===== src/rtl/ps2_keymap.sv =====
// PS/2 set-2 scan-code to ASCII/ANSI translator for the terminal input path.
// Prefix/modifier FSM, registered lookup, and an output FIFO with a valid/ready drain.
module ps2_keymap #(
    parameter int unsigned FIFO_DEPTH = 4
) (
    input  logic       clk100,
    input  logic       resetn,
    input  logic [7:0] code,
    input  logic       code_valid,
    output logic [7:0] ascii,
    output logic       ascii_valid,
    input  logic       ascii_ready,
    output logic       caps_lock,
    output logic       overflow
);

    localparam int unsigned AW = $clog2(FIFO_DEPTH);
    localparam logic [AW:0] DEPTH_W = FIFO_DEPTH[AW:0];
    localparam logic [AW:0] SEQ_LEN = 3;

    typedef enum logic [2:0] {S_IDLE, S_EXT, S_BRK, S_EXTBRK, S_SKIP} state_t;

    state_t      state, state_nx;
    logic [2:0]  skip_cnt, skip_nx;
    logic        shift_l, shift_r, ctrl_l, ctrl_r, caps_held;
    logic        shift_l_nx, shift_r_nx, ctrl_l_nx, ctrl_r_nx, caps_nx, held_nx;
    logic        busy, accept, do_make, do_brk, key_ext;

    logic        lut_hit, lut_seq, is_letter;
    logic [7:0]  lut_byte;

    logic        pend_valid, seq_pend, seq_run, seq_step;
    logic [7:0]  pend_byte, seq_arrow;

    logic [7:0]    mem [FIFO_DEPTH];
    logic [AW-1:0] wr_ptr, rd_ptr;
    logic [AW:0]   count, free_eff;
    logic          full, pop, push, drop, space_seq;
    logic [7:0]    push_byte;

    assign busy   = seq_pend | seq_run;
    assign accept = code_valid & ~busy;

    always_comb begin
        state_nx   = state;
        skip_nx    = skip_cnt;
        shift_l_nx = shift_l;
        shift_r_nx = shift_r;
        ctrl_l_nx  = ctrl_l;
        ctrl_r_nx  = ctrl_r;
        caps_nx    = caps_lock;
        held_nx    = caps_held;
        do_make    = 1'b0;
        do_brk     = 1'b0;
        key_ext    = 1'b0;
        if (accept) begin
            case (state)
                S_IDLE: begin
                    if (code == 8'hE0)      state_nx = S_EXT;
                    else if (code == 8'hF0) state_nx = S_BRK;
                    else if (code == 8'hE1) begin
                        state_nx = S_SKIP;
                        skip_nx  = 3'd7;
                    end else do_make = 1'b1;
                end
                S_EXT: begin
                    if (code == 8'hE0)      state_nx = S_EXT;
                    else if (code == 8'hF0) state_nx = S_EXTBRK;
                    else begin
                        do_make  = 1'b1;
                        key_ext  = 1'b1;
                        state_nx = S_IDLE;
                    end
                end
                S_BRK, S_EXTBRK: begin
                    if (code == 8'hE0)      state_nx = S_EXT;
                    else if (code == 8'hF0) state_nx = S_BRK;
                    else begin
                        do_brk   = 1'b1;
                        key_ext  = (state == S_EXTBRK);
                        state_nx = S_IDLE;
                    end
                end
                S_SKIP: begin
                    skip_nx = skip_cnt - 3'd1;
                    if (skip_cnt == 3'd1) state_nx = S_IDLE;
                end
                default: state_nx = S_IDLE;
            endcase
            if (do_make || do_brk) begin
                case ({key_ext, code})
                    9'h012: shift_l_nx = do_make;
                    9'h059: shift_r_nx = do_make;
                    9'h014: ctrl_l_nx  = do_make;
                    9'h114: ctrl_r_nx  = do_make;
                    9'h058: begin
                        // Toggle only on the first make so typematic repeats are ignored
                        if (do_make) begin
                            if (!caps_held) caps_nx = ~caps_lock;
                            held_nx = 1'b1;
                        end else begin
                            held_nx = 1'b0;
                        end
                    end
                    default: ;
                endcase
            end
        end
    end

    always_comb begin
        lut_hit   = 1'b1;
        lut_seq   = 1'b0;
        is_letter = 1'b0;
        lut_byte  = '0;
        if (key_ext) begin
            case (code)
                8'h75: begin lut_seq = 1'b1; lut_byte = 8'h41; end
                8'h72: begin lut_seq = 1'b1; lut_byte = 8'h42; end
                8'h74: begin lut_seq = 1'b1; lut_byte = 8'h43; end
                8'h6B: begin lut_seq = 1'b1; lut_byte = 8'h44; end
                8'h5A: lut_byte = 8'h0D;
                8'h4A: lut_byte = 8'h2F;
                default: lut_hit = 1'b0;
            endcase
        end else begin
            case (code)
                8'h1C: begin is_letter = 1'b1; lut_byte = 8'h61; end
                8'h32: begin is_letter = 1'b1; lut_byte = 8'h62; end
                8'h21: begin is_letter = 1'b1; lut_byte = 8'h63; end
                8'h23: begin is_letter = 1'b1; lut_byte = 8'h64; end
                8'h24: begin is_letter = 1'b1; lut_byte = 8'h65; end
                8'h2B: begin is_letter = 1'b1; lut_byte = 8'h66; end
                8'h34: begin is_letter = 1'b1; lut_byte = 8'h67; end
                8'h33: begin is_letter = 1'b1; lut_byte = 8'h68; end
                8'h43: begin is_letter = 1'b1; lut_byte = 8'h69; end
                8'h3B: begin is_letter = 1'b1; lut_byte = 8'h6A; end
                8'h42: begin is_letter = 1'b1; lut_byte = 8'h6B; end
                8'h4B: begin is_letter = 1'b1; lut_byte = 8'h6C; end
                8'h3A: begin is_letter = 1'b1; lut_byte = 8'h6D; end
                8'h31: begin is_letter = 1'b1; lut_byte = 8'h6E; end
                8'h44: begin is_letter = 1'b1; lut_byte = 8'h6F; end
                8'h4D: begin is_letter = 1'b1; lut_byte = 8'h70; end
                8'h15: begin is_letter = 1'b1; lut_byte = 8'h71; end
                8'h2D: begin is_letter = 1'b1; lut_byte = 8'h72; end
                8'h1B: begin is_letter = 1'b1; lut_byte = 8'h73; end
                8'h2C: begin is_letter = 1'b1; lut_byte = 8'h74; end
                8'h3C: begin is_letter = 1'b1; lut_byte = 8'h75; end
                8'h2A: begin is_letter = 1'b1; lut_byte = 8'h76; end
                8'h1D: begin is_letter = 1'b1; lut_byte = 8'h77; end
                8'h22: begin is_letter = 1'b1; lut_byte = 8'h78; end
                8'h35: begin is_letter = 1'b1; lut_byte = 8'h79; end
                8'h1A: begin is_letter = 1'b1; lut_byte = 8'h7A; end
                8'h16: lut_byte = (shift_l | shift_r) ? 8'h21 : 8'h31;
                8'h1E: lut_byte = (shift_l | shift_r) ? 8'h40 : 8'h32;
                8'h26: lut_byte = (shift_l | shift_r) ? 8'h23 : 8'h33;
                8'h25: lut_byte = (shift_l | shift_r) ? 8'h24 : 8'h34;
                8'h2E: lut_byte = (shift_l | shift_r) ? 8'h25 : 8'h35;
                8'h36: lut_byte = (shift_l | shift_r) ? 8'h5E : 8'h36;
                8'h3D: lut_byte = (shift_l | shift_r) ? 8'h26 : 8'h37;
                8'h3E: lut_byte = (shift_l | shift_r) ? 8'h2A : 8'h38;
                8'h46: lut_byte = (shift_l | shift_r) ? 8'h28 : 8'h39;
                8'h45: lut_byte = (shift_l | shift_r) ? 8'h29 : 8'h30;
                8'h4E: lut_byte = (shift_l | shift_r) ? 8'h5F : 8'h2D;
                8'h55: lut_byte = (shift_l | shift_r) ? 8'h2B : 8'h3D;
                8'h54: lut_byte = (shift_l | shift_r) ? 8'h7B : 8'h5B;
                8'h5B: lut_byte = (shift_l | shift_r) ? 8'h7D : 8'h5D;
                8'h5D: lut_byte = (shift_l | shift_r) ? 8'h7C : 8'h5C;
                8'h4C: lut_byte = (shift_l | shift_r) ? 8'h3A : 8'h3B;
                8'h52: lut_byte = (shift_l | shift_r) ? 8'h22 : 8'h27;
                8'h41: lut_byte = (shift_l | shift_r) ? 8'h3C : 8'h2C;
                8'h49: lut_byte = (shift_l | shift_r) ? 8'h3E : 8'h2E;
                8'h4A: lut_byte = (shift_l | shift_r) ? 8'h3F : 8'h2F;
                8'h0E: lut_byte = (shift_l | shift_r) ? 8'h7E : 8'h60;
                8'h29: lut_byte = 8'h20;
                8'h5A: lut_byte = 8'h0D;
                8'h66: lut_byte = 8'h08;
                8'h0D: lut_byte = 8'h09;
                8'h76: lut_byte = 8'h1B;
                default: lut_hit = 1'b0;
            endcase
            if (is_letter) begin
                if (ctrl_l | ctrl_r)                     lut_byte = lut_byte & 8'h1F;
                else if ((shift_l | shift_r) ^ caps_lock) lut_byte = lut_byte & 8'hDF;
            end
        end
    end

    assign pop         = ascii_valid & ascii_ready;
    assign full        = (count == DEPTH_W);
    assign free_eff    = DEPTH_W - count + {{AW{1'b0}}, pop};
    assign space_seq   = (free_eff >= SEQ_LEN);
    assign ascii_valid = (count != '0);
    assign ascii       = ascii_valid ? mem[rd_ptr] : '0;

    // A sequence reserves all three slots up front, so its later bytes never need a space check
    always_comb begin
        push      = 1'b0;
        drop      = 1'b0;
        push_byte = '0;
        if (pend_valid) begin
            if (!full || pop) begin
                push      = 1'b1;
                push_byte = pend_byte;
            end else drop = 1'b1;
        end else if (seq_pend) begin
            if (space_seq) begin
                push      = 1'b1;
                push_byte = 8'h1B;
            end else drop = 1'b1;
        end else if (seq_run) begin
            push      = 1'b1;
            push_byte = seq_step ? seq_arrow : 8'h5B;
        end
    end

    always_ff @(posedge clk100) begin
        if (push) mem[wr_ptr] <= push_byte;
    end

    always_ff @(posedge clk100) begin
        if (!resetn) begin
            state      <= S_IDLE;
            skip_cnt   <= '0;
            shift_l    <= 1'b0;
            shift_r    <= 1'b0;
            ctrl_l     <= 1'b0;
            ctrl_r     <= 1'b0;
            caps_lock  <= 1'b0;
            caps_held  <= 1'b0;
            pend_valid <= 1'b0;
            pend_byte  <= '0;
            seq_pend   <= 1'b0;
            seq_run    <= 1'b0;
            seq_step   <= 1'b0;
            seq_arrow  <= '0;
            wr_ptr     <= '0;
            rd_ptr     <= '0;
            count      <= '0;
            overflow   <= 1'b0;
        end else begin
            state      <= state_nx;
            skip_cnt   <= skip_nx;
            shift_l    <= shift_l_nx;
            shift_r    <= shift_r_nx;
            ctrl_l     <= ctrl_l_nx;
            ctrl_r     <= ctrl_r_nx;
            caps_lock  <= caps_nx;
            caps_held  <= held_nx;
            pend_valid <= do_make & lut_hit & ~lut_seq;
            pend_byte  <= lut_byte;
            seq_pend   <= do_make & lut_hit & lut_seq;
            if (do_make && lut_seq) seq_arrow <= lut_byte;
            if (seq_pend && space_seq) begin
                seq_run  <= 1'b1;
                seq_step <= 1'b0;
            end else if (seq_run) begin
                if (seq_step) seq_run <= 1'b0;
                seq_step <= 1'b1;
            end
            if (push) wr_ptr <= wr_ptr + 1'b1;
            if (pop)  rd_ptr <= rd_ptr + 1'b1;
            case ({push, pop})
                2'b10:   count <= count + 1'b1;
                2'b01:   count <= count - 1'b1;
                default: count <= count;
            endcase
            if (drop || (code_valid && busy)) overflow <= 1'b1;
        end
    end

endmodule


===== config.mk =====
export PLATFORM = asap7
export DESIGN_NAME = ps2_keymap
export DESIGN_NICKNAME = d
export VERILOG_FILES = /design/src/rtl/ps2_keymap.sv
export SDC_FILE = /design/constraint.sdc
export NUM_CORES = 1
export LEC_CHECK = 0
export BUFFER_PORTS_ARGS = -buffer_cell BUFx4_ASAP7_75t_R
export CORE_MARGIN = 1
export CORE_UTILIZATION = 56
export CORNER = WC
export DETAILED_ROUTE_END_ITERATION = 7
export GPL_TIMING_DRIVEN = 1
export PLACE_DENSITY_LB_ADDON = 0.1
export SYNTH_ARGS = -nofsm -noshare
export SYNTH_HDL_FRONTEND = slang
export SYNTH_SLANG_ARGS = --single-unit
export TNS_END_PERCENT = 5

===== constraint.sdc =====
# times in ps, capacitances in fF
create_clock -name clk100 -period 540 [get_ports clk100]
set_input_delay 108 -clock clk100 [delete_from_list [all_inputs] [get_ports clk100]]
set_output_delay 108 -clock clk100 [all_outputs]
set_load 2 [all_outputs]

==> results.sh, run 1 <==
export IMPL_synthAdderAreaFrac_pct=0
export IMPL_post_cts_setup_buffers=0
export IMPL_final_cells=707
export IMPL_hold_ws_ps=80.26
export IMPL_slew_headroom_pct=51.57
export IMPL_synth_seq_cells=68
export IMPL_wl_m3_um=718
export IMPL_fmax_mhz=1905
export IMPL_min_path_type="reg2reg"
export IMPL_ir_drop_uv=4280
export IMPL_synth_avg_cell_area_um2=0.1191
export IMPL_die_w_um=12.92
export IMPL_clock_sinks=68
export IMPL_path_clk_slew_ps=35
export IMPL_synthTopCellsByArea="DFFHQNx1 30%, OA21x2 11%, NAND2x1 7.5%"
export IMPL_setup_viol=0
export IMPL_max_cap_violations=0
export IMPL_power_switching_uw=90.96
export IMPL_clock_skew_ps=6.472
export IMPL_track_usage_pct=10.89
export IMPL_htreeDepth=3
export IMPL_syn_to_final_growth_pct=13.72
export IMPL_yosysMostFrequentCell="OA21x2"
export IMPL_nets=634
export IMPL_ys_flop_type="DFFHQNx1"
export IMPL_synth_top_cell_by_area="DFFHQNx1"
export IMPL_top_layer_used="M5"
export IMPL_cp_arrival_ps=417
export IMPL_portBuffers=21
export IMPL_die_h_um=12.92
export IMPL_power_share_clock_pct=34.1
export IMPL_period_share_pct=97.21
export IMPL_syn_inst=561
export IMPL_core_region_area_um2=117.2
export IMPL_m2_length_um=551
export IMPL_seq_power_share_pct=41.2
export IMPL_p_sw_share_pct=25.12
export IMPL_vias=5426
export IMPL_crit_path_top_delay_cell="DFFHQNx1"
export IMPL_grt_overflow=0
export IMPL_netlist_area_um2=66.84
export IMPL_drc_errors=0
export IMPL_cts_made_buffers=9
export IMPL_synth_simple_area_share_pct=31.92
export IMPL_crit_top_cell="BUFx4"
export IMPL_finalInstanceArea_um2=76.01
export IMPL_postPlaceCellArea_um2=73.25
export IMPL_grt_pass1_wl_um=2352
export IMPL_worst_pin_slew_ps=155.0
export IMPL_yosys_area_share_xor_xnor_pct=1.440
export IMPL_synth_compound_area_share_pct=27.88
export IMPL_required_ps=432
export IMPL_critPathMaxStageDelay_ps=78
export IMPL_dp_hpwl_um=1122
export IMPL_power_internal_uw=270.0
export IMPL_synth_commonest_cells="70 x OA21x2, 68 x DFFHQNx1, 57 x NAND2x1, 46 x INVx1, 31 x AND2x2"
export IMPL_routabilityCongestion=0.5854
export IMPL_p_leak_nw=1120
export IMPL_row_count=40
export IMPL_synth_async_sr_flop_share_pct=0
export IMPL_routed_wl_m4_um=148
export IMPL_tritoncts="done"
export IMPL_crit_chain="BUFx4 > NAND2x1 > OA211x2 > OA21x2 > BUFx4"
export IMPL_cts_root_buf="BUFx4"
export IMPL_status="completed"
export IMPL_cp_end_kind="output port"
export IMPL_n_fill_cell=645
export IMPL_rsz0062_at_grt="false"
export IMPL_ys_types=39
export IMPL_layout_min_cycle_time_ps=524.9
export IMPL_diodes=0
export IMPL_io_pins=23
export IMPL_ant_nets=0
export IMPL_worstSetupStartpointType="register"
export IMPL_dpl_cell_count=691
export IMPL_firstDrtPassIters=4
export IMPL_ff2ff_setup_slack_ps=63
export IMPL_cts_path_max_buffers=2
export IMPL_combPwrFrac_pct=24.7
export IMPL_grt_max_degree=34
export IMPL_drv_slew=0
export IMPL_syn_num_nets=573
export IMPL_finalPower_uw=362.1
export IMPL_drt_iter0_drc=166
export IMPL_post_drt_wl_per_cell_um=2.066
export IMPL_final_setup_worst_slack_ps=15.09
export IMPL_p_per_area_mw_per_mm2=4764
export IMPL_place_ws_ps=-10.15
export IMPL_drive_gt1_share_pct=43.38
export IMPL_viasPerCell=7.675
export IMPL_synth_comb_area_leader="simple AND/OR/NAND/NOR gates"
export IMPL_dieArea_um2=167.0
export IMPL_seq_area_frac_synth_pct=29.67
export IMPL_drt_total_wl_um=1461
export IMPL_start_util_pct=57.02
export IMPL_yosysTopAreaCellShare_pct=29.67
export IMPL_clock_latency_ps=93
export IMPL_crit_path_max_fanout=28
export IMPL_grt_pass1_vias=4954
export IMPL_finalHoldViolations=0
export IMPL_yosys_warnings=1
export IMPL_path_class="reg2out"
[worst paths after layout]
kind / startpoint / endpoint / cells past startpoint
setup / recovery: register / ascii[5] / 5
hold / removal: seq_arrow[3] / seq_arrow[3] / 1
setup reg to reg: state[2] / seq_arrow[2] / 8
hold reg to reg: seq_arrow[3] / seq_arrow[3] / 1
[through the flow]
stage	TNS, ps	util, %
after floorplan	0	-
final	0	64.84
after global placement	-12.67	62.49
after CTS	0	64.83
after global routing	0	64.84
after detailed placement	-21.08	62.49
[power by group through the flow]
stage	clock network [mW]	registers, mW	logic [mW]
final	0.123	0.149	0.0895
after global routing	0.128	0.150	0.0937
after CTS	0.125	0.149	0.0896
after detailed placement	0	0.154	0.0890
after global placement	0	0.154	0.0881
after floorplan	0	0.153	0.0717
[worst max-delay path, delay by kind of cell (launching register included)]
family / cells / cell delay, ps
buffers and inverters: 2 / 111
AND/OR/NAND/NOR: 1 / 25
AO/OA/AOI/OAI: 2 / 96
flip-flops: 1 / 78
[registers in the layout (all words and copies together), names as in the netlist, named ones only]
signal and count:
mem 28, pend_byte 7, seq_arrow 7, count 3, skip_cnt 3, state 3, rd_ptr 2, wr_ptr 2
caps_held 1, caps_lock 1, ctrl_l 1, ctrl_r 1, overflow 1, pend_valid 1, seq_pend 1, seq_run 1
seq_step 1, shift_l 1, shift_r 1
[cell usage in the layout, fill, tap and decap left out, types with 10 or more instances in the layout]
| master | synthesis | layout |
|---|---|---|
| AND2x2 | 31 | 31 |
| AND3x1 | 23 | 23 |
| AND4x1 | 22 | 22 |
| AO21x1 | 25 | 25 |
| AO32x1 | 13 | 13 |
| BUFx2 | 26 | 60 |
| BUFx3 | 12 | 10 |
| BUFx4 | 0 | 31 |
| DFFHQNx1 | 68 | 68 |
| INVx1 | 46 | 46 |
| NAND2x1 | 57 | 57 |
| NOR2x1 | 20 | 20 |
| OA211x2 | 25 | 25 |
| OA21x2 | 70 | 70 |
| OAI21x1 | 10 | 10 |
| OR2x2 | 15 | 15 |
| OR3x1 | 23 | 23 |
| OR4x1 | 11 | 11 |
| OR5x1 | 13 | 13 |
[layout make-up]
cell class | count | area, um^2 | area share (%)
Multi-Input combinational cell | 399 | 40.93 | 53.85
Sequential cell | 68 | 19.83 | 26.09
Timing Repair Buffer | 95 | 8.004 | 10.53
Clock buffer | 15 | 2.624 | 3.453
Tap cell | 80 | 2.333 | 3.069
Inverter | 48 | 2.129 | 2.801
Clock inverter | 1 | 0.1166 | 0.1535
Tie cell | 1 | 0.04374 | 0.05755
[timing repair]
| item | 4_1_cts | 5_1_grt |
|---|---|---|
| hold buffers | 0 | 0 |
| endpoints found under the setup margin | 0 | 3 |
| gates resized for setup | 0 | 1 |
[per-layer routing]
layer,up-vias,GRT usage [%]
M1,2125,-
M2,2866,25.81
M3,388,21.34
M4,47,2.742
M5,0,3.329
M6,0,0
M7,-,0
[cells by family after synthesis]
kind of cell,after synthesis
other,1
flip-flops,68
AND/OR/NAND/NOR,226
AO/OA/AOI/OAI,167
XOR/XNOR,6
buffers and inverters,93
Power figures use the tool's default switching activity.
==> run 2, diff against run 1 <==
CORE_UTILIZATION = 57   (was 56)
CTS_BUF_LIST = BUFx2_ASAP7_75t_R BUFx4_ASAP7_75t_R BUFx8_ASAP7_75t_R   (was not set)
SETUP_SLACK_MARGIN = 15.0   (was not set)
==> results.sh, run 2 (synthesis gave the netlist of run 1 again) <==
export IMPL_p_per_area_mw_per_mm2=4257
export IMPL_ff2ff_path_depth=8
export IMPL_dp_hpwl_um=1072
export IMPL_firstDrtPassIters=4
export IMPL_drc_errors=0
export IMPL_max_cap_violations=0
export IMPL_slew_headroom_pct=51.65
export IMPL_post_drt_wl_per_cell_um=2.020
export IMPL_cts_made_buffers=9
export IMPL_cts_root_buf="BUFx4"
export IMPL_syn_to_final_growth_pct=10.06
export IMPL_vias=5206
export IMPL_ff_latch_area_um2=19.83
export IMPL_path_clk_slew_ps=35
export IMPL_finalInstanceArea_um2=73.56
export IMPL_postPlaceCellArea_um2=71.86
export IMPL_n_fill_cell=632
export IMPL_portBuffers=21
export IMPL_dpl_cell_count=669
export IMPL_die_w_um=12.83
export IMPL_final_setup_worst_slack_ps=36.42
export IMPL_ff2ff_setup_slack_ps=58
export IMPL_period_share_pct=93.26
export IMPL_crit_chain="BUFx6f > NAND2x1 > OA211x2 > OA21x2 > BUFx4"
export IMPL_top_register="mem"
export IMPL_row_count=39
export IMPL_clock_sinks=68
export IMPL_cp_arrival_ps=396
export IMPL_multi_input_area_um2=41.14
export IMPL_min_path_type="reg2reg"
export IMPL_worstSetupStartpointType="register"
export IMPL_place_ws_ps=-2.827
export IMPL_grt_max_degree=34
export IMPL_ant_nets=0
export IMPL_final_common_cell="OA21x2"
export IMPL_start_util_pct=58.77
export IMPL_core_region_area_um2=113.7
export IMPL_viasPerCell=7.589
export IMPL_largest_register_ffs=28
export IMPL_hp_start="seq_arrow[6]"
export IMPL_finalPower_uw=313.1
export IMPL_finalHoldViolations=0
export IMPL_die_h_um=12.83
export IMPL_final_cells=686
export IMPL_hold_ws_ps=77.85
export IMPL_routed_wl_m4_um=121
export IMPL_dieArea_um2=164.6
export IMPL_ir_drop_uv=3804
export IMPL_routabilityCongestion=0.5901
export IMPL_setup_tns_ps=0
export IMPL_path_class="reg2out"
export IMPL_hold_depth=1
export IMPL_timing_rr_start="seq_run"
export IMPL_postLayoutCoreUtil_pct=64.68
export IMPL_clock_latency_ps=93
export IMPL_htreeDepth=3
export IMPL_p_leak_nw=1063
export IMPL_worst_pin_slew_ps=154.7
export IMPL_grt_overflow=0
export IMPL_rsz0062_at_grt="false"
export IMPL_required_ps=432
export IMPL_grt_pass1_vias=4692
export IMPL_diodes=0
export IMPL_fmax_mhz=1986
export IMPL_m2_length_um=542
export IMPL_status="completed"
export IMPL_clock_skew_ps=6.114
export IMPL_drv_slew=0
export IMPL_cp_end_kind="output port"
export IMPL_cts_path_max_buffers=2
export IMPL_critPathMaxStageDelay_ps=87
export IMPL_layout_min_cycle_time_ps=503.6
export IMPL_io_pins=23
export IMPL_grt_pass1_wl_um=2220
export IMPL_reg_largest_list="mem (28), pend_byte (7), seq_arrow (7)"
export IMPL_drive_gt1_share_pct=42.11
export IMPL_wl_m3_um=688
export IMPL_setup_viol=0
export IMPL_drt_total_wl_um=1386
export IMPL_cts_hold_buf=0
export IMPL_drt_iter0_drc=163
export IMPL_crit_path_top_delay_cell="DFFHQNx1"
export IMPL_crit_path_max_fanout=28
export IMPL_track_usage_pct=10.44
export IMPL_final_cell_mix="70 x OA21x2, 68 x DFFHQNx1, 57 x NAND2x1"
export IMPL_tritoncts="done"
export IMPL_nets=615
export IMPL_r2r_end="seq_arrow[2]"
export IMPL_worst_hold_path_endpoint="seq_arrow[6]"
[run 2: changes by cell type in the layout (fill, tap and decap cells not counted), sizes merged]
cell  change
BUF      -24
INV       +5
[run 2: worst max path at each step]
stage	end	slack (ps)
5_1_grt	ascii[3]	17
4_1_cts	ascii[5]	18
3_5_place_dp	pend_byte[6]	-3
6_report	ascii[5]	36
3_3_place_gp	pend_byte[1]	0.5
2_1_floorplan	mem[2][5]	10
[run 2: worst max-delay path, delay by kind of cell (launching register included)]
family                 cells  cell delay [ps]
AOI/OAI and AO/OA          2               93
buffers and inverters      2               93
DFF                        1               87
and+or+nand+nor            1               19
[run 2: cell type report]
class / count / area share, %
multi-input combinational: 399 / 55.94
clock inverter: 6 / 0.6343
clock buffer: 10 / 1.487
inverter: 48 / 2.914
tie: 1 / 0.05946
sequential: 68 / 26.96
timing repair buffer: 76 / 8.920
tap: 78 / 3.092
[run 2: power by group]
part	leakage, nW	switching (mW)	internal [mW]
clock network	25.2	0.0435	0.0320
registers	193	0.00980	0.139
logic	844	0.0357	0.0517
[run 2: metal layers]
metal	track usage, %	part of all wire (%)	vias to the layer above
M7	0	0	-
M6	0	0	0
M5	2.909	2.4	0
M4	2.648	8.7	43
M3	20.75	50	317
M2	24.51	39	2759
M1	-	-	2087
[run 2: what timing repair did]
action | CTS | global route
pin swaps | 0 | 0
setup endpoints to repair | 7 | 7
setup buffers | 1 | 0
gates cloned | 0 | 0
gates resized for setup | 1 | 3
==> run 3, diff against run 2 <==
CORE_ASPECT_RATIO = 0.9   (was not set)
SLEW_MARGIN = 20   (was not set)
==> results.sh, run 3 (synthesis gave the netlist of run 1 again) <==
export IMPL_core_region_area_um2=113.3
export IMPL_seq_power_share_pct=47.9
export IMPL_nets=636
export IMPL_largest_register_ffs=28
export IMPL_power_share_clock_pct=23.2
export IMPL_critPathMaxStageDelay_ps=108
export IMPL_ff_latch_area_um2=19.83
export IMPL_portBuffers=21
export IMPL_viasPerCell=7.636
export IMPL_grt_max_degree=34
export IMPL_power_switching_uw=89.40
export IMPL_io_pins=23
export IMPL_grt_overflow=0
export IMPL_row_count=37
export IMPL_vias=5368
export IMPL_dp_hpwl_um=1067
export IMPL_clock_sinks=68
export IMPL_die_w_um=13.41
export IMPL_reg_largest_list="mem (28), pend_byte (7), seq_arrow (7)"
export IMPL_dieArea_um2=164.6
export IMPL_drt_iter0_drc=124
export IMPL_postPlaceCellArea_um2=73.13
export IMPL_finalInstanceArea_um2=75.00
export IMPL_drv_slew=0
export IMPL_max_cap_violations=0
export IMPL_final_common_cell="OA21x2"
export IMPL_multi_input_area_um2=41.14
export IMPL_final_setup_worst_slack_ps=31.53
export IMPL_routabilityCongestion=0.6565
export IMPL_drt_total_wl_um=1383
export IMPL_min_path_type="reg2reg"
export IMPL_layout_min_cycle_time_ps=508.5
export IMPL_start_util_pct=59.00
export IMPL_setup_viol=0
export IMPL_track_usage_pct=10.38
export IMPL_rsz0062_at_grt="false"
export IMPL_worst_pin_slew_ps=149.4
export IMPL_fmax_mhz=1967
export IMPL_ff2ff_setup_slack_ps=37
export IMPL_required_ps=432
export IMPL_finalHoldViolations=0
export IMPL_htreeDepth=3
export IMPL_grt_pass1_vias=4847
export IMPL_clock_skew_ps=6.178
export IMPL_drc_errors=0
export IMPL_path_clk_slew_ps=36
export IMPL_cts_hold_buf=0
export IMPL_place_ws_ps=-1.256
export IMPL_firstDrtPassIters=4
export IMPL_cp_arrival_ps=400
export IMPL_tritoncts="done"
export IMPL_syn_to_final_growth_pct=12.22
export IMPL_p_per_area_mw_per_mm2=4165
export IMPL_ir_drop_uv=1489
export IMPL_n_fill_cell=608
export IMPL_die_h_um=12.27
export IMPL_crit_path_top_delay_cell="DFFHQNx1"
export IMPL_crit_path_max_fanout=9
export IMPL_period_share_pct=94.16
export IMPL_clock_latency_ps=92
export IMPL_combPwrFrac_pct=28.9
export IMPL_diodes=0
export IMPL_final_cell_mix="70 x OA21x2, 68 x DFFHQNx1, 63 x BUFx2"
export IMPL_power_internal_uw=221.9
export IMPL_cts_root_buf="BUFx4"
export IMPL_grt_pass1_wl_um=2252
export IMPL_cts_path_max_buffers=2
export IMPL_path_class="reg2out"
export IMPL_drive_gt1_share_pct=44.04
export IMPL_crit_chain="AND2x2 > NAND2x1 > OA21x2 > BUFx4"
export IMPL_p_leak_nw=1097
export IMPL_worstSetupStartpointType="register"
export IMPL_ant_nets=0
export IMPL_cts_made_buffers=9
export IMPL_top_register="mem"
export IMPL_p_sw_share_pct=28.62
export IMPL_post_drt_wl_per_cell_um=1.967
export IMPL_status="completed"
export IMPL_slew_headroom_pct=53.31
export IMPL_cp_end_kind="output port"
==> run 3: metrics by stage <==
| stage | TNS (ps) | power (mW) | util, % | cells | hold WS [ps] |
|---|---|---|---|---|---|
| 4_1_cts | 0 | 0.3115 | 65.86 | 699 | 79.60 |
| 3_3_place_gp | -1.061 | 0.2415 | 64.56 | 683 | 79.49 |
| 2_1_floorplan | 0 | 0.2260 | - | 561 | 76.12 |
| 5_1_grt | 0 | 0.3219 | 66.20 | 703 | 83.20 |
| 6_report | 0 | 0.3124 | 66.20 | 703 | 78.92 |
| 3_5_place_dp | -1.812 | 0.2425 | 64.56 | 683 | 79.48 |
==> run 3: area by class of cell <==
class / count / area share (%)
tie cells: 1 / 0.05832
flip-flops and latches: 68 / 26.44
well taps: 74 / 2.877
multi-input cells: 399 / 54.86
inverters: 48 / 2.858
clock buffers: 10 / 1.322
clock inverters: 6 / 0.6415
repair buffers: 97 / 10.94
==> run 3: timing repair <==
action,in CTS,in global routing
setup endpoints to repair,0,7
hold endpoints to repair,0,0
gates resized for setup,0,3
setup buffers,0,4
==> run 3: final timing paths <==
path / from / end / cells after the start
worst max-delay path: count[0] / ascii[5] / 4
worst min register to register: seq_arrow[6] / seq_arrow[6] / 1
worst min-delay path: seq_arrow[6] / seq_arrow[6] / 1
worst max register to register: count[0] / mem[3][6] / 8
==> run 3: routing by layer <==
| layer | wire (um) | global-route usage (%) | vias up | share of wire (%) |
|---|---|---|---|---|
| M2 | 515 | 23.52 | 2848 | 37 |
| M1 | - | - | 2130 | - |
| M7 | 0 | 0 | - | 0 |
| M6 | 0 | 0 | 0 | 0 |
| M3 | 698 | 21.51 | 343 | 50 |
| M5 | 34 | 2.253 | 2 | 2.5 |
| M4 | 135 | 3.083 | 45 | 9.8 |
==> run 3: power groups by stage <==
stage	Clock, mW	Combinational [mW]	Sequential [mW]
after floorplan	0	0.0726	0.153
after global placement	0	0.0869	0.155
after detailed placement	0	0.0877	0.155
after CTS	0.0734	0.0880	0.150
after global routing	0.0767	0.0945	0.151
final	0.0723	0.0903	0.150
==> run 3: worst max-delay path, delay by kind of cell, from the launching register on <==
family / cells / cell delay, ps
AO/OA/AOI/OAI: 1 / 50
AND/OR/NAND/NOR: 2 / 111
buffers and inverters: 1 / 36
flip-flops: 1 / 108
